==> src/rtl/striping_pkg.sv <==
// rtl/striping_pkg.sv - shared constants, state encoding and pointer-width helper for the striping block
package striping_pkg;

    localparam int STRIPING_DATA_WIDTH = 32;
    localparam int STRIPING_NUM_LANES  = 4;

    localparam logic [0:0] STRIPE_EMPTY   = 1'b0;
    localparam logic [0:0] STRIPE_FILLING = 1'b1;

    function automatic int ptr_width(input int lanes);
        return (lanes > 1) ? $clog2(lanes) : 1;
    endfunction

endpackage

==> src/rtl/striping_nlane_if.sv <==
// rtl/striping_nlane_if.sv - serial word input and striped lane output bundle
interface striping_nlane_if
    import striping_pkg::*;
#(
    parameter int DATA_WIDTH = STRIPING_DATA_WIDTH,
    parameter int NUM_LANES  = STRIPING_NUM_LANES
);
    logic                            valid_in;
    logic [DATA_WIDTH-1:0]           data_in;
    logic [NUM_LANES*DATA_WIDTH-1:0] lane_data;
    logic [NUM_LANES-1:0]            lane_valid;
    logic                            stripe_partial;
    logic [ptr_width(NUM_LANES)-1:0] lane_ptr;

    modport master (
        output valid_in, data_in,
        input  lane_data, lane_valid, stripe_partial, lane_ptr
    );

    modport slave (
        input  valid_in, data_in,
        output lane_data, lane_valid, stripe_partial, lane_ptr
    );

endinterface

==> src/rtl/striping_idle_timer.sv <==
// rtl/striping_idle_timer.sv - saturating idle-cycle counter that signals a partial-stripe flush
module striping_idle_timer #(
    parameter int IDLE_GAP = 2
) (
    input  logic clk_2f,
    input  logic reset,
    input  logic count_en,
    input  logic clear,
    output logic expired
);
    localparam logic [7:0] GAP = 8'(IDLE_GAP);

    logic [7:0] idle_cnt;

    // Fires on the idle cycle that would bring the count to IDLE_GAP.
    assign expired = count_en && (idle_cnt == GAP - 8'd1);

    always_ff @(posedge clk_2f) begin
        if (reset || clear || expired) begin
            idle_cnt <= '0;
        end else if (count_en && idle_cnt != GAP) begin
            idle_cnt <= idle_cnt + 8'd1;
        end
    end

endmodule

==> src/rtl/striping_nlane.sv <==
// rtl/striping_nlane.sv - round-robin word-to-stripe assembler; idle flush under STRIPING_IDLE_FLUSH_EN
module striping_nlane
    import striping_pkg::*;
#(
    parameter int DATA_WIDTH = STRIPING_DATA_WIDTH,
    parameter int NUM_LANES  = STRIPING_NUM_LANES,
    parameter int IDLE_GAP   = 2
) (
    input  logic             clk_2f,
    input  logic             reset,
    striping_nlane_if.slave  bus
);
    localparam int               PTR_W     = ptr_width(NUM_LANES);
    localparam logic [PTR_W-1:0] LAST_LANE = PTR_W'(NUM_LANES - 1);

    if (NUM_LANES < 2 || NUM_LANES > 16 || (NUM_LANES & (NUM_LANES - 1)) != 0) begin : g_bad_lanes
        $error("striping_nlane: NUM_LANES must be a power of two in 2..16");
    end
    if (IDLE_GAP < 1 || IDLE_GAP > 255) begin : g_bad_gap
        $error("striping_nlane: IDLE_GAP must be in 1..255");
    end

    logic [0:0]                      state;
    logic [PTR_W-1:0]                ptr;
    logic [NUM_LANES-1:0]            fill_mask;
    logic [DATA_WIDTH-1:0]           stripe_buf [NUM_LANES];
    logic [NUM_LANES*DATA_WIDTH-1:0] lane_data_q;
    logic [NUM_LANES-1:0]            lane_valid_q;
    logic                            partial_q;
    logic                            flush;

`ifdef STRIPING_IDLE_FLUSH_EN
    logic idle_expired;

    striping_idle_timer #(
        .IDLE_GAP (IDLE_GAP)
    ) u_idle_timer (
        .clk_2f   (clk_2f),
        .reset    (reset),
        .count_en (!bus.valid_in && state == STRIPE_FILLING),
        .clear    (bus.valid_in),
        .expired  (idle_expired)
    );

    assign flush = idle_expired;
`else
    assign flush = 1'b0;
`endif

    always_ff @(posedge clk_2f) begin
        if (reset) begin
            state        <= STRIPE_EMPTY;
            ptr          <= '0;
            fill_mask    <= '0;
            lane_data_q  <= '0;
            lane_valid_q <= '0;
            partial_q    <= 1'b0;
        end else begin
            lane_valid_q <= '0;
            partial_q    <= 1'b0;
            if (bus.valid_in) begin
                if (ptr == LAST_LANE) begin
                    // The final word bypasses the buffer straight into its lane.
                    for (int i = 0; i < NUM_LANES; i++) begin
                        lane_data_q[i*DATA_WIDTH +: DATA_WIDTH] <=
                            (i == NUM_LANES - 1) ? bus.data_in : stripe_buf[i];
                    end
                    lane_valid_q <= '1;
                    fill_mask    <= '0;
                    ptr          <= '0;
                    state        <= STRIPE_EMPTY;
                end else begin
                    stripe_buf[ptr] <= bus.data_in;
                    fill_mask       <= ((state == STRIPE_EMPTY) ? '0 : fill_mask)
                                       | (NUM_LANES'(1) << ptr);
                    ptr             <= ptr + PTR_W'(1);
                    state           <= STRIPE_FILLING;
                end
            end else if (flush) begin
                for (int i = 0; i < NUM_LANES; i++) begin
                    lane_data_q[i*DATA_WIDTH +: DATA_WIDTH] <=
                        fill_mask[i] ? stripe_buf[i] : '0;
                end
                lane_valid_q <= fill_mask;
                partial_q    <= 1'b1;
                fill_mask    <= '0;
                ptr          <= '0;
                state        <= STRIPE_EMPTY;
            end
        end
    end

    assign bus.lane_data      = lane_data_q;
    assign bus.lane_valid     = lane_valid_q;
    assign bus.stripe_partial = partial_q;
    assign bus.lane_ptr       = ptr;

endmodule

==> src/flat_wrapper.sv <==
// flat-port wrapper written by rule: the top's interface ports become plain ports
module striping_nlane_flat import striping_pkg::*;
#(
    parameter int DATA_WIDTH = STRIPING_DATA_WIDTH,
    parameter int NUM_LANES  = STRIPING_NUM_LANES,
    parameter int IDLE_GAP   = 2
)
  (clk_2f, reset, bus_valid_in, bus_data_in, bus_lane_data, bus_lane_valid, bus_stripe_partial, bus_lane_ptr);
  striping_nlane_if #(.DATA_WIDTH(DATA_WIDTH), .NUM_LANES(NUM_LANES)) bus_i ();
  input  logic clk_2f;
  input  logic reset;
  input wire logic [$bits(bus_i.valid_in)-1:0] bus_valid_in;
  input wire logic [$bits(bus_i.data_in)-1:0] bus_data_in;
  output wire logic [$bits(bus_i.lane_data)-1:0] bus_lane_data;
  output wire logic [$bits(bus_i.lane_valid)-1:0] bus_lane_valid;
  output wire logic [$bits(bus_i.stripe_partial)-1:0] bus_stripe_partial;
  output wire logic [$bits(bus_i.lane_ptr)-1:0] bus_lane_ptr;
  assign bus_i.valid_in = bus_valid_in;
  assign bus_i.data_in = bus_data_in;
  assign bus_lane_data = bus_i.lane_data;
  assign bus_lane_valid = bus_i.lane_valid;
  assign bus_stripe_partial = bus_i.stripe_partial;
  assign bus_lane_ptr = bus_i.lane_ptr;
  striping_nlane #(.DATA_WIDTH(DATA_WIDTH), .NUM_LANES(NUM_LANES), .IDLE_GAP(IDLE_GAP)) u_core (.clk_2f(clk_2f), .reset(reset), .bus(bus_i));
endmodule
==> config.mk <==
export PLATFORM = asap7
export DESIGN_NAME = striping_nlane_flat
export DESIGN_NICKNAME = d
export VERILOG_FILES = /design/src/rtl/striping_pkg.sv /design/src/rtl/striping_nlane_if.sv /design/src/rtl/striping_idle_timer.sv /design/src/rtl/striping_nlane.sv /design/src/flat_wrapper.sv
export SDC_FILE = /design/constraint.sdc
export NUM_CORES = 1
export LEC_CHECK = 0
export BUFFER_PORTS_ARGS = -buffer_cell BUFx2_ASAP7_75t_R
export CORE_UTILIZATION = 30
export CORNER = WC
export CTS_BUF_LIST = BUFx4_ASAP7_75t_R
export CTS_CLUSTER_SIZE = 30
export DETAILED_ROUTE_END_ITERATION = 12
export PLACE_DENSITY = 0.6
export SLEW_MARGIN = 20
export SYNTH_ARGS = -nofsm -noshare
export SYNTH_HDL_FRONTEND = slang
export SYNTH_HIERARCHICAL = 1
export SYNTH_MINIMUM_KEEP_SIZE = 0
export SYNTH_SLANG_ARGS = --single-unit
==> constraint.sdc <==
# times in ps, capacitances in fF
create_clock -name clk_2f -period 413 [get_ports clk_2f]
set_input_delay 0 -clock clk_2f [delete_from_list [all_inputs] [get_ports clk_2f]]
set_output_delay 0 -clock clk_2f [all_outputs]
set_load 5 [all_outputs]
==> flow_metrics.env <==
export IMPL_rows=80
export IMPL_initial_core_util=0.303
export IMPL_dr_total_vias=10679
export IMPL_synth_ff_type="DFFHQNx1"
export IMPL_worstPathArrival_ps=519
export IMPL_path_delay_family="flip-flops"
export IMPL_p_leak_nw=2200
export IMPL_dieArea_sq_um=566
export IMPL_nets=1362
export IMPL_crit_path_start_kind="register"
export IMPL_crit_fanout=32
export IMPL_area_growth_pct=20.1
export IMPL_m4_length_um=388
export IMPL_synth_most_common_cell="DFFHQNx1"
export IMPL_die_y_um=23.8
export IMPL_drv_cap=0
export IMPL_clk_latency_ps=138
export IMPL_drtPass1Iterations=4
export IMPL_cts_sinks=227
export IMPL_syn_num_nets=1063
export IMPL_ios=170
export IMPL_fmax_mhz=2450
export IMPL_cp_slowest_stage_delay_ps=130
export IMPL_core_area_sq_um=470
export IMPL_finalMaxSlewViolations=0
export IMPL_clkTransAtPathRegs_ps=27
export IMPL_gr_total_overflow=0
export IMPL_synth_area_leaders="DFFHQNx1 46%, AOI211x1 12%, AND4x1 9.2%"
export IMPL_cellPowerDensity_nw_per_um2=7240
export IMPL_setup_tns_final_ps=0
export IMPL_period_minus_slack_ps=407
export IMPL_cp_end_kind="register"
export IMPL_drive_gt1_frac=0.370
export IMPL_post_dp_hpwl_um=2480
export IMPL_synth_cell_types=24
export IMPL_fin_cells=1501
export IMPL_synth_top_area_share=0.465
export IMPL_cts_inserted_buffers=40
export IMPL_fin_util=0.364
export IMPL_routedWlPerCell_um=2.55
export IMPL_finalSetupViolCount=0
export IMPL_syn_avg_cell_area_sq_um=0.139
export IMPL_final_period_utilization=0.987
export IMPL_yosysWarnings=225
export IMPL_h_tree_depth=2
export IMPL_syn_area_sq_um=142
export IMPL_cts_path_max_buffers=3
export IMPL_synth_common_cells="227 x DFFHQNx1, 224 x INVx1, 129 x AND4x1"
export IMPL_critical_path_class="reg2reg"
export IMPL_placed_cell_area_sq_um=153
export IMPL_status="finished clean"
export IMPL_rrSetupSlack_ps=6
export IMPL_drtIter0Drc=335
export IMPL_syn_inst=1028
export IMPL_vias_per_cell=7.11
export IMPL_antenna_cells=0
export IMPL_async_flop_share=0
export IMPL_root_buffer="BUFx4"
export IMPL_hold_violations=0
export IMPL_ys_seq_area_frac=0.465
export IMPL_tightestPinTransition_ps=240
export IMPL_final_area_sq_um=171
export IMPL_ys_ff_latch=227
export IMPL_rsz0062_at_grt="no"
export IMPL_worst_path_max_delay_cell="DFFHQNx3"
export IMPL_max_slew_margin=0.248
export IMPL_numPortBuffers=168
export IMPL_ir_drop_mv=2.54
export IMPL_grt_max_degree=95
export IMPL_path_cells="INVx4 -> OR4x2 -> AO21x2"
export IMPL_finClkSkew_ps=10.7
export IMPL_drt_m2_wl_um=1530
export IMPL_wl_m3_um=1790
export IMPL_die_w_um=23.8
export IMPL_place_congestion=0.548
export IMPL_drt_wl_total_um=3830
export IMPL_synth_top_area_cell="DFFHQNx1"
export IMPL_dp_cells=1273
export IMPL_grt_pass1_vias=10095
export IMPL_grt_use_total=0.0801
export IMPL_hp_class="in2reg"
export IMPL_cts_tree="built"
export IMPL_crit_required_ps=524
export IMPL_grt_pass1_wl_um=5710
export IMPL_whs_ps=9.74
export IMPL_critPathBufInv=1
export IMPL_antenna_left=0
export IMPL_drc_errors=0
area by class of cell:
class                      instances  area, sq um
timing repair buffer             370         28.3
tap                              160         4.67
inverter                         227         10.1
clock inverter                     4        0.262
tie                                1       0.0437
multi-input combinational        460         56.2
sequential                       227         66.2
clock buffer                      52         5.31
fill                            2264          299
cell usage in the layout (no fill, tap or decap), types with 5 or more instances in the layout:
master / instances
BUFx2: 345
DFFHQNx1: 226
INVx1: 223
AND4x1: 129
AOI211x1: 97
AO21x2: 58
BUFx4: 53
AO21x1: 36
AND3x1: 34
NOR2x1: 32
AND5x1: 32
AOI221x1: 31
BUFx6f: 9
BUFx3: 7
BUFx5: 5
routing by layer:
| metal | share of wire | vias to the layer above | global-route usage |
|---|---|---|---|
| M6 | 0 | 0 | 0 |
| M3 | 0.47 | 637 | 0.155 |
| M7 | 0 | - | 0 |
| M5 | 0.031 | 0 | 0.0186 |
| M1 | - | 4129 | - |
| M4 | 0.10 | 141 | 0.0269 |
| M2 | 0.40 | 5772 | 0.191 |
power breakdown:
part	switching [mW]	internal, mW	total (mW)
registers	0.0390	0.632	0.671
clock network	0.177	0.177	0.355
logic	0.112	0.0990	0.212
total	0.328	0.908	1.24
repair_timing:
| action | 4_1_cts | 5_1_grt |
|---|---|---|
| endpoints found under the hold margin | 154 | 4 |
| resized for setup | 1 | 4 |
| setup buffers | 0 | 2 |
| endpoints found under the setup margin | 2 | 21 |
| hold buffers | 165 | 4 |
worst reg2reg max path: cells and delay by family, from the launching register on:
family | cells | stage delay (ps)
AND/OR/NAND/NOR | 1 | 118
flip-flops | 1 | 130
buffers and inverters | 1 | 58
AO/OA/AOI/OAI | 1 | 75
final timing paths:
check / start / endpoint / depth (start not counted)
hold reg to reg: u_core/stripe_buf[1][31] / u_core/stripe_buf[1][31] / 1
setup / recovery: u_core/bus.lane_ptr[0] / u_core/stripe_buf[2][19] / 3
hold / removal: bus_data_in[24] / u_core/stripe_buf[1][24] / 6
setup reg to reg: u_core/bus.lane_ptr[0] / u_core/stripe_buf[2][19] / 3
stage by stage:
| step | power (mW) | setup WS [ps] |
|---|---|---|
| after detailed placement | 0.879 | 44.3 |
| after floorplan | 0.848 | 88.3 |
| after global placement | 0.877 | 48.4 |
| final | 1.24 | 5.56 |
| after global routing | 1.28 | 0.349 |
| after CTS | 1.24 | 6.66 |
sequential cells by signal, indices dropped and copies added, names as in the netlist:
register,cells
u_core/bus.lane_data,128
u_core/bus.lane_valid,1
u_core/stripe_buf,96
u_core/bus.lane_ptr,2
cell families (layout without fill, tap and decap cells):
group / Yosys count / in the layout / synth area share
buf+inv: 340 / 653 / 0.140
compound gates: 225 / 225 / 0.230
simple gates: 234 / 234 / 0.164
flops: 227 / 227 / 0.465
xor+xnor: 1 / 1 / 0.00113
other cells: 1 / 1 / 0.000307
Note: power is estimated with default switching activity, not from simulation.
